<file path="config.mk">
export PLATFORM = ihp-sg13g2
export DESIGN_NAME = wb_arbiter
export DESIGN_NICKNAME = d
export VERILOG_FILES = /design/src/rtl/wb_arbiter.sv
export SDC_FILE = /design/constraint.sdc
export NUM_CORES = 1
export LEC_CHECK = 0
export ABC_CLOCK_PERIOD_IN_PS = 2700
export BUFFER_PORTS_ARGS = -buffer_cell sg13g2_buf_2
export CORE_MARGIN = 18
export CORE_UTILIZATION = 60
export DETAILED_ROUTE_END_ITERATION = 7
export GPL_ROUTABILITY_DRIVEN = 0
export GPL_TIMING_DRIVEN = 1
export MAX_ROUTING_LAYER = Metal4
export PLACE_DENSITY_LB_ADDON = 0.08
export REMOVE_ABC_BUFFERS = 1
export SETUP_SLACK_MARGIN = 0.4
export SLEW_MARGIN = 10
export SYNTH_ARGS = -nofsm -noshare
export SYNTH_HDL_FRONTEND = slang
export SYNTH_SLANG_ARGS = --single-unit
</file>
<file path="constraint.sdc">
create_clock -name clk -period 2.7 [get_ports clk]
set_input_delay 0 -clock clk [delete_from_list [all_inputs] [get_ports clk]]
set_output_delay 0 -clock clk [all_outputs]
set_load 0.01 [all_outputs]
</file>
<file path="src/rtl/wb_arbiter.sv">
// Register-file writeback arbiter: merges the in-order pipe writeback with
// results from a small mul/div FIFO, forcing a stall when a result ages out.
module wb_arbiter #(
  parameter int W       = 32,
  parameter int R       = 5,
  parameter int DEPTH   = 2,
  parameter int AGE_MAX = 4
) (
  input  logic         clk,
  input  logic         reset,
  input  logic [W-1:0] pipe_result,
  input  logic [R-1:0] pipe_rd,
  input  logic         pipe_useRd,
  input  logic         md_valid,
  input  logic [W-1:0] md_result,
  input  logic [R-1:0] md_rd,
  output logic         md_ready,
  output logic         pipe_stall,
  input  logic [R-1:0] chk_rs1,
  input  logic [R-1:0] chk_rs2,
  output logic         chk_hit,
  output logic         rf_we,
  output logic [R-1:0] rf_rd,
  output logic [W-1:0] rf_wdata
);

  localparam int PW = $clog2(DEPTH);
  localparam int CW = PW + 1;
  localparam int AW = $clog2(AGE_MAX + 1);
  localparam logic [CW-1:0] DEPTH_C   = CW'(DEPTH);
  localparam logic [AW-1:0] AGE_MAX_C = AW'(AGE_MAX);

  logic [R-1:0]  buf_rd   [DEPTH];
  logic [W-1:0]  buf_data [DEPTH];
  logic [PW-1:0] wr_ptr;
  logic [PW-1:0] rd_ptr;
  logic [CW-1:0] count;
  logic [AW-1:0] age;

  logic             buf_nonempty;
  logic             pipe_req;
  logic             force_head;
  logic             grant_buf;
  logic             grant_pipe;
  logic             push;
  logic [DEPTH-1:0] entry_valid;

  always_comb begin
    buf_nonempty = (count != '0);
    pipe_req     = pipe_useRd && (pipe_rd != '0);
    force_head   = buf_nonempty && (age == AGE_MAX_C);
    grant_buf    = force_head || (buf_nonempty && !pipe_req);
    grant_pipe   = pipe_req && !force_head;
    md_ready     = (count < DEPTH_C);
    push         = md_valid && md_ready && (md_rd != '0);
    pipe_stall   = force_head && pipe_req;
  end

  // An entry is live when its distance from the head is below the count.
  for (genvar g = 0; g < DEPTH; g++) begin : g_valid
    logic [PW-1:0] offset;
    assign offset         = PW'(g) - rd_ptr;
    assign entry_valid[g] = ({1'b0, offset} < count);
  end

  always_comb begin
    chk_hit = 1'b0;
    for (int i = 0; i < DEPTH; i++) begin
      if (entry_valid[i] &&
          (((chk_rs1 != '0) && (buf_rd[i] == chk_rs1)) ||
           ((chk_rs2 != '0) && (buf_rd[i] == chk_rs2)))) begin
        chk_hit = 1'b1;
      end
    end
  end

  always_ff @(posedge clk) begin
    if (!reset && push) begin
      buf_rd[wr_ptr]   <= md_rd;
      buf_data[wr_ptr] <= md_result;
    end
  end

  always_ff @(posedge clk) begin
    if (reset) begin
      count    <= '0;
      wr_ptr   <= '0;
      rd_ptr   <= '0;
      age      <= '0;
      rf_we    <= 1'b0;
      rf_rd    <= '0;
      rf_wdata <= '0;
    end else begin
      if (push) begin
        wr_ptr <= wr_ptr + PW'(1);
      end
      if (grant_buf) begin
        rd_ptr <= rd_ptr + PW'(1);
      end
      count <= count + CW'(push) - CW'(grant_buf);

      // Age tracks how long the current head has been waiting.
      if (!buf_nonempty || grant_buf) begin
        age <= '0;
      end else if (age != AGE_MAX_C) begin
        age <= age + AW'(1);
      end

      if (grant_buf) begin
        rf_we    <= 1'b1;
        rf_rd    <= buf_rd[rd_ptr];
        rf_wdata <= buf_data[rd_ptr];
      end else if (grant_pipe) begin
        rf_we    <= 1'b1;
        rf_rd    <= pipe_rd;
        rf_wdata <= pipe_result;
      end else begin
        rf_we <= 1'b0;
      end
    end
  end

endmodule

</file>
==> summary.txt, run 1 <==
Run status
  • Status: complete, but fails checks
  • Failing checks: fanout limit

Placed design
  • Port bufs: 128
  • DP Wirelength: 15,400 um
  • Dpl cell area: 0.0126 mm^2
  • Inst Count DP: 782

Hold path
  • Worst Min Path Start: md_valid
  • Hold Crit Depth: 6
  • Hold Crit Class: input port to flop
  • Worst hold path endpoint: count[1]

Timing
  • Slew Limit Fails: 0
  • Final hold vios: 0
  • Setup tns final: 0 ns
  • Slew @ Worst Pin: 0.655 ns
  • RSZ-0062 raised after global routing: false
  • Max-fanout violation count: 1
  • Clk_skew: 0.0189 ns
  • Slew HR: 73.9%
  • Fmax achieved: 549 MHz
  • # setup viols final: 0
  • Tcrit/Tclk final: 67.4%
  • Min Tclk post-route: 1.82 ns

Clock tree
  • # Post-CTS Setup Buffers: 0
  • Skew-Pair Late Insertion Delay: 0.44 ns
  • Num Clock Sinks: 120
  • Root Driver: buf_4
  • Clk pin slew, worst setup/hold paths: 0.04 ns
  • Cts bufs inserted: 49
  • Post-CTS sizing: 0
  • CTS tree: done
  • Longest Clk Path Bufs: 3
  • Htree depth: 5

Setup path
  • Worst R2R Setup Slack: 0.88 ns
  • CP Buf/Inv Count: 2
  • CP startpoint kind: flop
  • Reg-to-reg startpoint: age[2]
  • Worst path max stage delay: 0.27 ns
  • Critical path type: flop to flop
  • CP delay by family, top: buffers and inverters
  • Critical Path Start: age[2]
  • Critical path's most frequent cell: buf_1
  • Crit path cell chain: nor2b_1 > a221oi_1 > nor2_2 > buf_1 > buf_1 > mux2_1 > o21ai_1
  • Crit path max-delay cell type: buf_1
  • Worst EP arrival: 2.09 ns
  • Worst-case reg-to-reg path depth: 7
  • Required time of the worst setup path: 2.97 ns
  • R2r endpoint: rf_wdata[18]
  • Crit. End Element: flop
  • Largest fanout on the critical path: 8

Power and ir drop
  • LEAKAGE: 308 nW
  • Peak supply drop: 4.66 mV
  • Pwr dens: 396 mW/mm^2

Synth
  • Avg Inst Size Synth: 20.5 um^2
  • Synth Flop Type: dfrbpq_1
  • Leading post-synthesis cells by cell area: dfrbpq_1 55%, mux2_1 17%, o21ai_1 3.6%
  • Syn Std Cell Area: 0.0108 mm^2
  • Dominant cell type by area after synthesis: dfrbpq_1
  • FF+latch count, synth: 120
  • Syn. warnings: 1
  • Commonest cells post-synth: 120 x dfrbpq_1, 103 x mux2_1, 43 x nand2_1, 43 x o21ai_1, 41 x inv_1
  • Post-Syn Instances: 527
  • Post-synth top area share: 54.5%
  • Synth cell types: 28
  • Post-synthesis sequential area ratio: 54.5%
  • Dominant cell by count in the synthesized netlist: dfrbpq_1

Finish
  • P&R area growth vs syn: 36.9%
  • Non-Filler Instances: 916
  • Nets@finish: 998
  • Post-route cell area: 0.0148 mm^2
  • Share of post-route cells with drive strength above 1: 21.5%
  • Diodes inserted: 0

Die
  • Die Span Y: 170 um
  • I/O Pins: 129
  • CORE AREA: 0.0177 mm^2
  • # rows: 35
  • Initial core utilization: 61.1%
  • Die Wd: 170 um
  • # Taps: 0
  • Die area: 0.0289 mm^2

GRT
  • Initial antenna violation count: 0
  • First-pass GRT wire length: 35,600 um
  • Total grt overflow: 0
  • Largest net degree at the start of global routing: 17
  • All-Layer GR Usage: 14.9%
  • Vias in the first global route: 5,171

Run
  • Max cap viols: 0

Detailed routing
  • DR vias/cell: 5.25
  • Drt initial violations: 193
  • WL Metal2: 13,000 um
  • Routed wire length per instance: 24.5 um
  • Routed length on Metal3: 8880 um
  • First drt pass iteration count: 4
  • Via count: 4,811
  • Antenna viol nets, final: 0
  • DRC: 0
  • Final WL: 22,400 um
  • WL Metal4: 499 um
[worst min-delay path, stage by stage]
cell and delay (ns):
buf_2 0.06, nor2b_1 0.07, o21ai_1 0.11, nor2b_1 0.06, o21ai_1 0.08, a21oi_1 0.07
[cell families after synthesis]
kind of cell              count (synthesis)  share of synthesized area (%)
buffers and inverters                    73                           6.68
and+or+nand+nor                         112                           9.04
other                                     1                         0.0673
AOI/OAI and AO/OA                        88                           7.84
DFF                                     120                           54.5
xor gates and xnor gates                 21                           2.83
muxes                                   112                           19.0
[state kept, by name, summed over array words and instances, names as in the netlist, named ones only]
signal    count
rf_we         1
age           3
rd_ptr        1
wr_ptr        1
rf_wdata     32
count         2
buf_rd       10
buf_data     64
rf_rd         5
[cell usage in the layout (no fill, tap or decap), drive strengths merged, types with 9 or more instances in the layout]
master,n
mux2,112
dlygate4sd3,77
nor2,9
nor2b,36
o21ai,43
a21oi,34
tiehi,120
inv,49
buf,217
xor2,16
nand2,43
dfrbpq,120
[metrics by stage]
| step | worst slack (ns) | power (mW) | hold WS [ns] | util, % |
|---|---|---|---|---|
| 2_1_floorplan | 0.0339 | 3.98 | 0.0527 | - |
| 3_3_place_gp | 0.939 | 4.28 | 0.179 | 71.4 |
| 3_5_place_dp | 0.923 | 4.33 | 0.180 | 71.4 |
| 4_1_cts | 0.893 | 5.82 | 0.0217 | 83.6 |
| 5_1_grt | 0.735 | 6.10 | 0.0475 | 83.6 |
| 6_report | 0.879 | 5.85 | 0.0416 | 83.6 |
[power by group]
part	switching, mW	total [mW]	internal [mW]
registers	0.221	3.29	3.07
clock network	0.556	1.44	0.888
logic	0.476	1.11	0.638
total	1.25	5.85	4.60
[repair_timing]
item	4_1_cts	5_1_grt
hold buffers	77	0
endpoints found under the hold margin	118	0
setup endpoints to repair	0	0
[routing by layer]
layer	share of wire [%]	track usage, %	up-vias
Metal1	-	-	2535
Metal2	58	29.7	2196
Metal3	40	15.0	80
Metal4	2.2	0.0474	0
Metal5	0	-	-
[final cells by class]
cell class | instances | area [um^2]
tie | 120 | 871
multi-input combinational | 333 | 4170
clock inverter | 8 | 43.5
sequential | 120 | 5880
fill | 626 | 2890
inverter | 41 | 223
timing repair buffer | 245 | 2720
clock buffer | 49 | 856
[worst max path at each step]
| stage | slack, ns | cells after the start | endpoint |
|---|---|---|---|
| 2_1_floorplan | 0.03 | 4 | buf_data[0][0] |
| 3_3_place_gp | 0.94 | 6 | buf_data[0][24] |
| 3_5_place_dp | 0.92 | 6 | buf_data[0][18] |
| 4_1_cts | 0.89 | 6 | buf_data[1][18] |
| 5_1_grt | 0.74 | 7 | rf_wdata[18] |
| 6_report | 0.88 | 7 | rf_wdata[18] |
No activity file was read; power rests on OpenSTA's default activity.
==> run 2, diff against run 1 <==
--- a/config.mk
+++ b/config.mk
@@ -5,10 +5,10 @@
 export SDC_FILE = /design/constraint.sdc
 export NUM_CORES = 1
 export LEC_CHECK = 0
-export ABC_CLOCK_PERIOD_IN_PS = 2700
+export ABC_CLOCK_PERIOD_IN_PS = 1590
 export BUFFER_PORTS_ARGS = -buffer_cell sg13g2_buf_2
 export CORE_MARGIN = 18
-export CORE_UTILIZATION = 60
+export CORE_UTILIZATION = 50
 export DETAILED_ROUTE_END_ITERATION = 7
 export GPL_ROUTABILITY_DRIVEN = 0
 export GPL_TIMING_DRIVEN = 1
==> constraint.sdc (replaced) <==
create_clock -name clk -period 1.59 [get_ports clk]
set_input_delay 0 -clock clk [delete_from_list [all_inputs] [get_ports clk]]
set_output_delay 0 -clock clk [all_outputs]
set_load 0.01 [all_outputs]
==> run 2 against run 1 <==
  * The run still ends with fanout limit unresolved
  * Die area up 16%
  * Final cell count up 2.9%
  * Register-to-register slack worse by 0.48 ns
  * Core utilization down 7.4 points
  * Routed wire length about the same
  * Sequential share of layout area down 3.0 points
  * Sequential power up 70%
  * Cell area up 8.6%
  * Clock skew down 0.015 ns
  * Critical endpoint is now chk_hit
==> summary.txt, run 2 (synthesis gave the netlist of run 1 again) <==
Finish
  • Post-route cell area: 0.0160 mm^2
  • Commonest non-fill, non-tap cell in the layout: buf_2
  • Multi-input logic area: 0.00420 mm^2
  • Nets@finish: 1,025
  • Share of post-route cells with drive strength above 1: 25.1%
  • Final core occ: 76.2%
  • # fillers: 849
  • Seq. cell area: 0.00589 mm^2
  • Most frequent cells in the layout: 138 x buf_2, 120 x tiehi, 111 x dfrbpq_1
  • Biggest register: buf_data
  • Largest registers: buf_data x64, rf_wdata x32, buf_rd x10
  • Diodes inserted: 0
  • Max reg flops: 64
  • P&R area growth vs syn: 48.7%
  • Non-Filler Instances: 943

Timing
  • # setup viols final: 0
  • Slew Limit Fails: 0
  • Min Tclk post-route: 1.38 ns
  • Max-fanout violation count: 1
  • RSZ-0062 raised after global routing: true
  • Hold_ws: 0.0662 ns
  • Tcrit/Tclk final: 86.6%
  • Fmax achieved: 726 MHz
  • Clk_skew: 0.00394 ns
  • Slew HR: 92.1%
  • Final hold vios: 0
  • Slew @ Worst Pin: 0.198 ns

Setup path
  • CP delay by family, top: compound AO/OA/AOI/OAI gates
  • Crit. End Element: primary output
  • CP startpoint kind: flop
  • Worst path max stage delay: 0.20 ns
  • Critical path depth in cells: 6
  • Worst EP arrival: 1.38 ns
  • CP Buf/Inv Count: 1
  • Crit path max-delay cell type: dfrbpq_2
  • Worst-case reg-to-reg path depth: 8
  • Required time of the worst setup path: 1.59 ns
  • Crit path cell chain: or2_1 > a221oi_1 > a22oi_1 > a21o_1 > a221oi_1 > buf_2
  • Largest fanout on the critical path: 5
  • Critical path's most frequent cell: a221oi_1
  • Critical path type: flop to primary output

Detailed routing
  • Routed wire length per instance: 23.7 um
  • First drt pass iteration count: 4
  • Drt initial violations: 168
  • Routed length on Metal3: 9320 um
  • Final WL: 22,400 um
  • Via count: 4,778
  • WL Metal4: 297 um
  • DR vias/cell: 5.07
  • DRC: 0
  • Antenna viol nets, final: 0
  • WL Metal2: 12,800 um

GRT
  • Largest net degree at the start of global routing: 17
  • Initial antenna violation count: 0
  • Vias in the first global route: 5,270
  • Total grt overflow: 0
  • All-Layer GR Usage: 12.6%
  • First-pass GRT wire length: 35,000 um

Die
  • Initial core utilization: 51.3%
  • # rows: 38
  • Die Wd: 183 um
  • I/O Pins: 129
  • CORE AREA: 0.0210 mm^2
  • # Taps: 0
  • Die Span Y: 183 um
  • Die area: 0.0334 mm^2

Placed design
  • Port bufs: 128
  • DP Wirelength: 15,700 um
  • Dpl cell area: 0.0127 mm^2
  • Inst Count DP: 787

Hold path
  • Hold Crit Depth: 6
  • Hold Crit Class: input port to flop

Run status
  • Failing checks: fanout limit
  • Status: complete, but fails checks

Run
  • Max cap viols: 0

Power and ir drop
  • Peak supply drop: 6.57 mV
  • LEAKAGE: 466 nW
  • Overall power: 11.9 mW
  • Pwr dens: 742 mW/mm^2

Clock tree
  • Htree depth: 5
  • Clk pin slew, worst setup/hold paths: 0.02 ns
  • Skew-Pair Late Insertion Delay: 0.36 ns
  • CTS tree: done
  • Num Clock Sinks: 120
  • Longest Clk Path Bufs: 3
  • Cts bufs inserted: 49
  • Root Driver: buf_8
[run 2: changes by cell type in the layout (fill, tap and decap cells not counted), sizes merged]
| cell | previous run | this run |
|---|---|---|
| dlygate4sd3 | 77 | 75 |
| buf | 217 | 246 |
[run 2: path summary, 6_finish.rpt]
check | startpoint | end | slack [ns]
max | buf_rd[0][4] | chk_hit | 0.21
min | pipe_useRd | count[1] | 0.07
max reg2reg | age[2] | rf_wdata[29] | 0.40
min reg2reg | rf_wdata[13] | rf_wdata[13] | 0.28
[run 2: what timing repair did]
item | 4_1_cts | 5_1_grt
pin swaps | 8 | 11
setup endpoints to repair | 82 | 97
setup buffers | 10 | 14
hold endpoints to repair | 119 | 0
hold buffers | 75 | 0
resized for setup | 25 | 37
[run 2: area by class of cell]
class,count,area share (%)
flip-flops and latches,120,36.8
multi-input cells,333,26.2
repair buffers,272,20.5
clock buffers,49,9.39
tie cells,120,5.43
inverters,41,1.39
clock inverters,8,0.272
[run 2: worst reg2reg max path: stages, from the launching register on]
cell and delay [ns]:
dfrbpq_2 0.18, nor2b_2 0.09, a221oi_1 0.21, nor2_2 0.07
buf_2 0.09, buf_8 0.10, buf_16 0.09, mux2_2 0.14
o21ai_1 0.09
[run 2: where the power goes]
group	total [mW]	internal, mW	switching (mW)
Sequential	5.59	5.24	0.359
Combinational	2.10	1.27	0.836
Clock	4.19	2.99	1.20
[run 2: stage by stage]
stage | setup TNS (ns) | worst slack [ns]
global placement | 0 | 0.286
detailed placement | 0 | 0.228
finish | 0 | 0.212
floorplan | -79.93 | -1.08
CTS | 0 | 0.189
global route | 0 | 0.113
[run 2: layer usage]
metal	vias to the layer above	part of all wire (%)	track usage, %
Metal1	2591	-	-
Metal2	2130	57	23.9
Metal3	57	42	13.4
Metal4	0	1.3	0.0674
Metal5	-	0	-
==> run 3, diff against run 2 <==
==> constraint.sdc (replaced) <==
create_clock -name clk -period 1.59 [get_ports clk]
set_input_delay 0 -clock clk [delete_from_list [all_inputs] [get_ports clk]]
set_output_delay 0 -clock clk [all_outputs]
set_load 0.02 [all_outputs]
==> run 3 against run 2 <==
  * The run still ends with fanout limit unresolved
  * Routed wire length is 0.15% lower
  * Sequential power about the same
  * Total power grew 0.59%
  * First-iteration DRC count increased by 12%
  * Critical endpoint unchanged
  * Setup slack worse by 0.011 ns
  * Largest cell class unchanged
  * Clock skew barely moved
  * Non-clock buffer count is 1 lower
  * Flip-flop and latch count unchanged
  * Clock power about the same
  * Die area stayed put
  * Worst hold slack improved by 0.0060 ns
  * Via count stayed put
==> summary.txt, run 3 (synthesis gave the netlist of run 1 again) <==
Run status
  • Status: complete, but fails checks
  • Failing checks: fanout limit

Finish
  • Largest registers: buf_data x64, rf_wdata x32, buf_rd x10
  • Multi-input logic area: 0.00421 mm^2
  • Most frequent cells in the layout: 137 x buf_2, 120 x tiehi, 111 x dfrbpq_1
  • Seq. cell area: 0.00589 mm^2
  • Final core occ: 76.3%
  • # fillers: 846
  • Biggest register: buf_data
  • Share of post-route cells with drive strength above 1: 25.3%
  • Nets@finish: 1,024
  • Commonest non-fill, non-tap cell in the layout: buf_2
  • Max reg flops: 64
  • P&R area growth vs syn: 48.8%
  • Diodes inserted: 0

Timing
  • Slew Limit Fails: 0
  • Fmax achieved: 720 MHz
  • Max-fanout violation count: 1
  • RSZ-0062 raised after global routing: true
  • Min Tclk post-route: 1.39 ns
  • # setup viols final: 0
  • Slew HR: 91.9%
  • Hold_ws: 0.0722 ns
  • Slew @ Worst Pin: 0.203 ns
  • Tcrit/Tclk final: 87.3%
  • Clk_skew: 0.00395 ns
  • Final hold vios: 0

Setup path
  • Worst EP arrival: 1.39 ns
  • Worst-case reg-to-reg path depth: 8
  • Required time of the worst setup path: 1.59 ns
  • CP startpoint kind: flop
  • Crit. End Element: primary output
  • Worst R2R Setup Slack: 0.39 ns
  • Largest fanout on the critical path: 5
  • Critical path type: flop to primary output

Detailed routing
  • Final WL: 22,400 um
  • Antenna viol nets, final: 0
  • DR vias/cell: 5.07
  • Via count: 4,778
  • DRC: 0
  • Drt initial violations: 188
  • Routed wire length per instance: 23.7 um
  • First drt pass iteration count: 4

Die
  • Initial core utilization: 51.3%
  • Die area: 0.0334 mm^2
  • # Taps: 0
  • Die Span Y: 183 um
  • Die Wd: 183 um
  • CORE AREA: 0.0210 mm^2
  • # rows: 38
  • I/O Pins: 129

GRT
  • Total grt overflow: 0
  • First-pass GRT wire length: 35,000 um
  • Largest net degree at the start of global routing: 17
  • All-Layer GR Usage: 12.6%
  • Vias in the first global route: 5,270
  • Initial antenna violation count: 0

Power and ir drop
  • Peak supply drop: 17.3 mV
  • LEAKAGE: 466 nW
  • Overall power: 12.0 mW
  • Pwr dens: 745 mW/mm^2

Clock tree
  • Root Driver: buf_8
  • Longest Clk Path Bufs: 3
  • Cts bufs inserted: 49
  • Htree depth: 5
  • CTS tree: done
  • Num Clock Sinks: 120
  • Skew-Pair Late Insertion Delay: 0.36 ns
  • Clk pin slew, worst setup/hold paths: 0.02 ns

Hold path
  • Hold Crit Class: input port to flop
  • Hold Crit Depth: 6

Placed design
  • DP Wirelength: 15,700 um
  • Port bufs: 128

Run
  • Max cap viols: 0
==> run 3: through the flow <==
step	setup TNS (ns)	worst slack [ns]	instance area [um^2]	instances
CTS	0	0.173	15600	929
detailed placement	0	0.228	12700	787
floorplan	-79.93	-1.08	11100	614
global placement	0	0.286	12700	787
finish	0	0.202	16000	942
global route	0	0.0966	16000	942
==> run 3: worst paths after layout <==
path	startpoint	endpoint
max	buf_rd[0][4]	chk_hit
min	pipe_useRd	count[1]
min reg2reg	rf_wdata[13]	rf_wdata[13]
max reg2reg	age[2]	rf_wdata[29]
==> run 3: cell type report <==
type / instances / share of cell area [%]
repair buffers: 271 / 20.6
clock buffers: 49 / 9.38
tie cells: 120 / 5.43
inverters: 41 / 1.39
flip-flops and latches: 120 / 36.7
clock inverters: 8 / 0.271
multi-input cells: 333 / 26.2
==> run 3: where the power goes <==
group	total [mW]	switching, mW	internal, mW
combinational	2.17	0.903	1.27
sequential	5.59	0.358	5.24
clock	4.19	1.20	2.99
==> run 3: repair_timing <==
item / in CTS / in global routing
pin swaps: 8 / 11
cloned: 0 / 0
setup endpoints to repair: 82 / 97
setup buffers: 10 / 13
hold buffers: 75 / 0
gates resized for setup: 25 / 39
endpoints found under the hold margin: 119 / 0
==> run 3: critical path, stage by stage (launching register included) <==
cell and delay (ns):
dfrbpq_2 0.20, or2_1 0.11, a221oi_1 0.14, a22oi_1 0.12, a21o_1 0.13, a221oi_1 0.18
buf_2 0.15
==> run 3: per-layer routing <==
| layer | routed length (um) | GRT usage (%) |
|---|---|---|
| Metal5 | 0 | - |
| Metal3 | 9330 | 13.4 |
| Metal4 | 284 | 0.0674 |
| Metal2 | 12700 | 23.9 |
